`config.mk`:
```
export PLATFORM = asap7
export DESIGN_NAME = post_log_controller
export DESIGN_NICKNAME = d
export VERILOG_FILES = /design/src/rtl/post_log_controller.sv
export SDC_FILE = /design/constraint.sdc
export NUM_CORES = 2
export LEC_CHECK = 0
export ABC_CLOCK_PERIOD_IN_PS = 480
export BUFFER_PORTS_ARGS = -buffer_cell BUFx2_ASAP7_75t_R
export CAP_MARGIN = 40
export CORE_MARGIN = 3
export CORE_UTILIZATION = 40
export CORNER = BC
export DETAILED_ROUTE_END_ITERATION = 10
export SETUP_SLACK_MARGIN = 30.0
export SYNTH_ARGS = -nofsm -noshare
export SYNTH_HDL_FRONTEND = slang
export SYNTH_SLANG_ARGS = --single-unit
```
`constraint.sdc`:
```
# times in ps, capacitances in fF
create_clock -name Clock -period 480 [get_ports Clock]
set_input_delay 24 -clock Clock [delete_from_list [all_inputs] [get_ports Clock]]
set_output_delay 24 -clock Clock [all_outputs]
set_load 10 [all_outputs]
```
`src/rtl/post_log_controller.sv`:
```
// post_log_controller
//   Captures port-80h POST codes into a 256-entry log and drives a
//   seven-segment display. A debounced push-button selects the view:
//   a short press enters REVIEW or steps to the next entry, and a long
//   press returns to LIVE. The log stops at 256 entries and does not wrap.
//   After that, further codes are dropped and the sticky Overflow flag is set.
//
//   Optional build macro: POST_AUTOSCROLL_EN. When it is defined, REVIEW
//   advances to the next entry every AUTOSCROLL_CYCLES cycles. The
//   default build leaves this out.
//
// Ports
//   Clock         in   system clock, all state on the rising edge
//   nReset        in   asynchronous active-low reset
//   CodeValid     in   one-cycle strobe qualifying CodeData
//   CodeData      in   8-bit POST code
//   Button        in   raw asynchronous push-button, active high
//   DisplayData   out  code shown on the display (registered)
//   DisplayIndex  out  log index shown (registered)
//   Reviewing     out  high in REVIEW
//   Empty         out  high while the log holds no entries
//   Overflow      out  sticky: a code was dropped because the log was full
//   Count         out  number of stored entries, 0..256
module post_log_controller #(
    parameter int DEBOUNCE_CYCLES   = 50000,
    parameter int LONG_PRESS_CYCLES = 1000000,
    parameter int AUTOSCROLL_CYCLES = 25000000
) (
    input  logic       Clock,
    input  logic       nReset,
    input  logic       CodeValid,
    input  logic [7:0] CodeData,
    input  logic       Button,
    output logic [7:0] DisplayData,
    output logic [7:0] DisplayIndex,
    output logic       Reviewing,
    output logic       Empty,
    output logic       Overflow,
    output logic [8:0] Count
);

    localparam int DEB_W  = $clog2(DEBOUNCE_CYCLES + 1);
    localparam int HOLD_W = $clog2(LONG_PRESS_CYCLES + 1);
    localparam logic [DEB_W-1:0]  DEB_LAST  = DEB_W'(DEBOUNCE_CYCLES - 1);
    localparam logic [HOLD_W-1:0] HOLD_LAST = HOLD_W'(LONG_PRESS_CYCLES - 1);

    typedef enum logic {LIVE = 1'b0, REVIEW = 1'b1} state_t;

    // ---------------- button synchronizer and debouncer ----------------
    logic             btn_meta_reg, btn_sync_reg;
    logic             deb_level_reg;
    logic [DEB_W-1:0] deb_cnt_reg;
    logic             deb_diff, deb_accept, fall_event;

    always_ff @(posedge Clock or negedge nReset) begin
        if (!nReset) begin
            btn_meta_reg <= 1'b0;
            btn_sync_reg <= 1'b0;
        end else begin
            btn_meta_reg <= Button;
            btn_sync_reg <= btn_meta_reg;
        end
    end

    // The counter tracks consecutive samples that disagree with the accepted
    // level. Any sample that agrees restarts the run.
    assign deb_diff   = (btn_sync_reg != deb_level_reg);
    assign deb_accept = deb_diff && (deb_cnt_reg == DEB_LAST);
    assign fall_event = deb_accept && deb_level_reg;

    always_ff @(posedge Clock or negedge nReset) begin
        if (!nReset) begin
            deb_cnt_reg   <= '0;
            deb_level_reg <= 1'b0;
        end else begin
            if (!deb_diff || deb_accept)
                deb_cnt_reg <= '0;
            else
                deb_cnt_reg <= deb_cnt_reg + 1'b1;
            if (deb_accept)
                deb_level_reg <= ~deb_level_reg;
        end
    end

    // ---------------- short / long press classification ----------------
    logic [HOLD_W-1:0] hold_cnt_reg;
    logic              long_done_reg;
    logic              short_press_reg, long_press_reg;

    always_ff @(posedge Clock or negedge nReset) begin
        if (!nReset) begin
            hold_cnt_reg    <= '0;
            long_done_reg   <= 1'b0;
            short_press_reg <= 1'b0;
            long_press_reg  <= 1'b0;
        end else begin
            // A release that follows a long press produces no pulse.
            short_press_reg <= fall_event && !long_done_reg;
            long_press_reg  <= 1'b0;
            if (fall_event || !deb_level_reg) begin
                hold_cnt_reg  <= '0;
                long_done_reg <= 1'b0;
            end else if (!long_done_reg) begin
                if (hold_cnt_reg == HOLD_LAST) begin
                    long_press_reg <= 1'b1;
                    long_done_reg  <= 1'b1;
                    hold_cnt_reg   <= '0;
                end else begin
                    hold_cnt_reg <= hold_cnt_reg + 1'b1;
                end
            end
        end
    end

    // ---------------- log buffer ----------------
    logic [7:0] mem [0:255];
    logic [7:0] wr_ptr_reg;
    logic [8:0] count_reg;
    logic       overflow_reg;
    logic       wr_en;

    // Count never exceeds 256, so bit 8 alone marks a full log.
    assign wr_en = CodeValid && !count_reg[8];

    always_ff @(posedge Clock or negedge nReset) begin
        if (!nReset) begin
            wr_ptr_reg   <= 8'd0;
            count_reg    <= 9'd0;
            overflow_reg <= 1'b0;
        end else if (wr_en) begin
            wr_ptr_reg <= wr_ptr_reg + 8'd1;
            count_reg  <= count_reg + 9'd1;
        end else if (CodeValid) begin
            overflow_reg <= 1'b1;
        end
    end

    always_ff @(posedge Clock) begin
        if (wr_en)
            mem[wr_ptr_reg] <= CodeData;
    end

    // ---------------- view FSM ----------------
    state_t     state_reg, state_next;
    logic [7:0] rd_idx_reg, rd_idx_next;
    logic       advance, at_last;

    // The wrap test uses the Count register value from before this edge.
    // A write on the same edge therefore does not move the wrap point yet.
    assign at_last = ({1'b0, rd_idx_reg} == (count_reg - 9'd1));

`ifdef POST_AUTOSCROLL_EN
    localparam int AS_W = $clog2(AUTOSCROLL_CYCLES + 1);
    localparam logic [AS_W-1:0] AS_LAST = AS_W'(AUTOSCROLL_CYCLES - 1);
    logic [AS_W-1:0] scroll_cnt_reg;
    logic            scroll_tick;

    assign scroll_tick = (state_reg == REVIEW) && (scroll_cnt_reg == AS_LAST);

    // The counter stays at zero in LIVE. Counting therefore starts fresh on
    // entry to REVIEW, and each short press restarts the period.
    always_ff @(posedge Clock or negedge nReset) begin
        if (!nReset)
            scroll_cnt_reg <= '0;
        else if (state_reg != REVIEW || short_press_reg || scroll_tick)
            scroll_cnt_reg <= '0;
        else
            scroll_cnt_reg <= scroll_cnt_reg + 1'b1;
    end

    assign advance = short_press_reg || scroll_tick;
`else
    assign advance = short_press_reg;
`endif

    always_ff @(posedge Clock or negedge nReset) begin
        if (!nReset) begin
            state_reg  <= LIVE;
            rd_idx_reg <= 8'd0;
        end else begin
            state_reg  <= state_next;
            rd_idx_reg <= rd_idx_next;
        end
    end

    always_comb begin
        state_next  = state_reg;
        rd_idx_next = rd_idx_reg;
        case (state_reg)
            LIVE: begin
                if (short_press_reg && (count_reg != 9'd0)) begin
                    state_next  = REVIEW;
                    rd_idx_next = 8'd0;
                end
            end
            REVIEW: begin
                if (long_press_reg)
                    state_next = LIVE;
                else if (advance)
                    rd_idx_next = at_last ? 8'd0 : rd_idx_reg + 8'd1;
            end
            default: state_next = LIVE;
        endcase
    end

    // ---------------- display path ----------------
    logic [7:0] rd_addr;
    logic [7:0] ram_q_reg;
    logic [7:0] disp_idx_reg;
    logic       show_zero_reg;
    logic       live_empty;

    assign live_empty = (state_reg == LIVE) && (count_reg == 9'd0);
    assign rd_addr    = (state_reg == REVIEW) ? rd_idx_reg : (wr_ptr_reg - 8'd1);

    // Registered RAM read with no reset. The read always observes writes
    // from earlier edges. The display therefore updates one cycle after
    // the index change or the write.
    always_ff @(posedge Clock) begin
        ram_q_reg <= mem[rd_addr];
    end

    // The blanking flag is reset asynchronously. It hides the non-reset RAM
    // output, so the display reads zero as soon as reset is asserted.
    always_ff @(posedge Clock or negedge nReset) begin
        if (!nReset) begin
            show_zero_reg <= 1'b1;
            disp_idx_reg  <= 8'd0;
        end else begin
            show_zero_reg <= live_empty;
            disp_idx_reg  <= live_empty ? 8'd0 : rd_addr;
        end
    end

    assign DisplayData  = show_zero_reg ? 8'h00 : ram_q_reg;
    assign DisplayIndex = disp_idx_reg;
    assign Reviewing    = (state_reg == REVIEW);
    assign Empty        = (count_reg == 9'd0);
    assign Overflow     = overflow_reg;
    assign Count        = count_reg;

endmodule

```
==> results.yml <==
grt:
  grt_usage_pct: 11.2
  grt_util_m4_pct: 3.53
  grt_use_m2_pct: 26.2
  grtUsagem3_pct: 23.0
  grt_pass1_vias: 88500
  gr-max-usage-layer: "M2"
  grt_max_degree: 97
  grt_pass1_wl_um: 60500
  grt_overflow: 0
timing:
  max_freq_mhz: 2220
  hold_viol: 0
  tightest_slew_ps: 270
  maxSlewHeadroom_pct: 15.5
  period_share_pct: 94.0
  min_period_ps: 451
  maxSlewViolCount: 0
  skew_ps: 15.3
  finalWorstSetupSlack_ps: 28.8
  setup_viol_count_final: 0
  tns_ps: 0
  rsz0062_at_grt: "no"
synthesis:
  synth_area_leader_cell: "DFFHQNx1"
  ys_seq_elements: 2134
  ys_warn_count: 1
  synth.distinct_cells: 46
  synth_area_sq_um: 1460
  yosysSeqAreaShare_pct: 43.0
  synthCells: 11200
  netlist.area_leader.share_pct: 41.0
  ys.flop_type: "DFFHQNx1"
  async_reset_ff_share_pct: 3.66
  syn_area_per_cell_sq_um: 0.130
  synth_area_leaders: "DFFHQNx1 (41%), AO21x1 (15%), NOR2x1 (12%)"
route:
  final_antenna_net_count: 0
  firstDrtPassIters: 5
  wl_per_cell_um: 3.80
  avgViaCountPerCell: 9.21
  post-route-drc-count: 0
  finalWirelength_um: 43700
  drt_iter0_drc: 2704
  vias: 106000
floorplanning:
  die_y_um: 66.5
  die_area_sq_um: 4420
  chipWidth_um: 66.5
  pin_count: 40
  num_rows: 223
  core_area_sq_um: 3640
  start_util_pct: 40.2
cells_and_area:
  final_cell_mix: "AO21x1 (2518), DFFHQNx1 (2056), NOR2x1 (2037)"
  drive_above_1_share_pct: 22.2
  layout_commonest_cell: "AO21x1"
  final_cell_count_no_fill: 11500
  diodes: 0
  syn2layout_area_growth_pct: 3.31
  nFillCells: 16500
  finalNetCount: 10700
  largest_reg_flops: 2048
  final_cell_area_sq_um: 1510
cts:
  cts_made_buffers: 115
  cts_sinks: 2134
  htree_levels: 3
  cts-root-buf: "BUFx16f"
  clock_latency_ps: 112
  tritoncts: "built"
  cts_buffer_depth: 4
  path_clk_slew_ps: 14
pwr:
  p_comb_share_pct: 1.4
  total_leakage_power_nw: 1060
  seqPwrFrac_pct: 50.3
  switchingPower_mw: 2.68
  ir_worst_vdd_mv: 4.87
  p_clk_share_pct: 48.3
  power_density_nw_per_um2: 8640
  p_int_mw: 10.4
  sw_frac_of_total_pct: 20.5
  power_mw: 13.1
worst_setup_path:
  required_ps: 565
  crit_type: "reg2reg"
  critPathLaunchType: "flip-flop"
  arrival_ps: 536
  cp_max_fo: 71
  endpoint_kind: "flip-flop"
placement:
  gp_congestion: 0.600
  dpl_cell_area_sq_um: 1440
  post-place-ws_ps: 55.7
  numPlacedInstances: 11200
  hpwl_um: 27000
  place.port_buffers: 39
outcome:
  outcome: "finished, final reports clean"
run:
  max_cap_violations: 0
hold_path:
  min_path_type: "in2reg"
==> power groups by stage <==
stage                     clock (mW)  sequential, mW  combinational, mW
after detailed placement           0            6.81              0.158
after floorplan                    0            6.81              0.126
after global placement             0            6.81              0.157
final                           6.30            6.57              0.184
after CTS                       6.32            6.58              0.174
after global routing            6.50            6.56              0.192
==> area by class of cell <==
type	count	area, sq um	share of cell area (%)
timing repair buffer	393	42.1	2.79
tap	671	19.6	1.29
clock inverter	31	3.53	0.233
inverter	136	6.01	0.397
clock buffer	177	60.2	3.98
multi-input combinational	7876	748	49.5
sequential	2134	629	41.6
tie	78	3.41	0.226
==> cell usage after synthesis, types with 5 or more instances <==
library cell     n
AOI22x1          7
AO21x1        2523
BUFx3           51
AND2x2         919
AO22x1          29
OA33x2          12
OA22x2          31
AO31x2           5
AO222x2          9
OAI22x1         22
DFFHQNx1      2056
AOI211x1        91
OR5x1           14
AO32x1          17
INVx1          134
NAND2x1        243
AND4x1          48
AOI21x1         25
OR4x1          113
XNOR2x2         31
OA221x2          5
OA222x2          9
AND3x1         407
OR3x1          204
AO33x2           6
BUFx2         1031
AO221x1        248
OAI21x1         39
OR2x2           39
DFFASRHQNx1     78
OA211x2        458
AND5x1           7
OA21x2         252
XOR2x2           7
NOR2x1        2037
AOI221x1         7
==> routing by layer <==
metal	part of all wire (%)	wire, um	vias to the layer above
M7	0	0	-
M2	37	16200	59900
M6	0.025	11	4
M5	2.3	995	17
M4	13	5510	586
M1	-	-	37600
M3	48	20900	7683
==> final timing paths <==
check,startpoint,endpoint,slack [ps],cells past startpoint
worst max-delay path,rd_idx_reg[1]$_DFFE_PN0P_,ram_q_reg[3]$_DFF_P_,29,10
worst min-delay path,CodeData[2],mem[76][2]$_DFFE_PP_,18,6
worst max register to register,rd_idx_reg[1]$_DFFE_PN0P_,ram_q_reg[3]$_DFF_P_,29,10
worst min register to register,btn_meta_reg$_DFF_PN0_,btn_sync_reg$_DFF_PN0_,32,1
max in group asynchronous,nReset,wr_ptr_reg[0]$_DFFE_PN0P_,365,11
min in group asynchronous,nReset,show_zero_reg$_DFF_PN1_,24,10
==> per-stage QoR <==
| stage | util (%) | hold slack, ps |
|---|---|---|
| 3_5_place_dp | 39.6 | 25.2 |
| 5_1_grt | 41.5 | 8.22 |
| 2_1_floorplan | - | -1.79 |
| 6_report | 41.5 | 18.2 |
| 4_1_cts | 41.5 | 0.487 |
| 3_3_place_gp | 39.6 | 25.2 |
==> logic make-up after synthesis <==
family          synth area share (%)
simple gates                    24.4
compound gates                  26.3
flops                           43.0
buf+inv                         5.92
xor+xnor                       0.440
other cells                  0.00299
==> repair_timing <==
action | in CTS | in global routing
gates resized for setup | 0 | 2
setup buffers | 0 | 0
setup endpoints to repair | 0 | 1
hold buffers | 68 | 0
hold endpoints to repair | 840 | 0
==> worst max-delay path, stage by stage (launching register included) <==
cell and delay (ps):
DFFASRHQNx1 55, OR2x2 40, BUFx6f 28, OA211x2 71, AO221x1 22, OA211x2 28, OR4x1 29, AND2x2 17
OA211x2 30, OR3x1 29, AOI22x1 14
No activity file was read; power rests on OpenSTA's default activity.
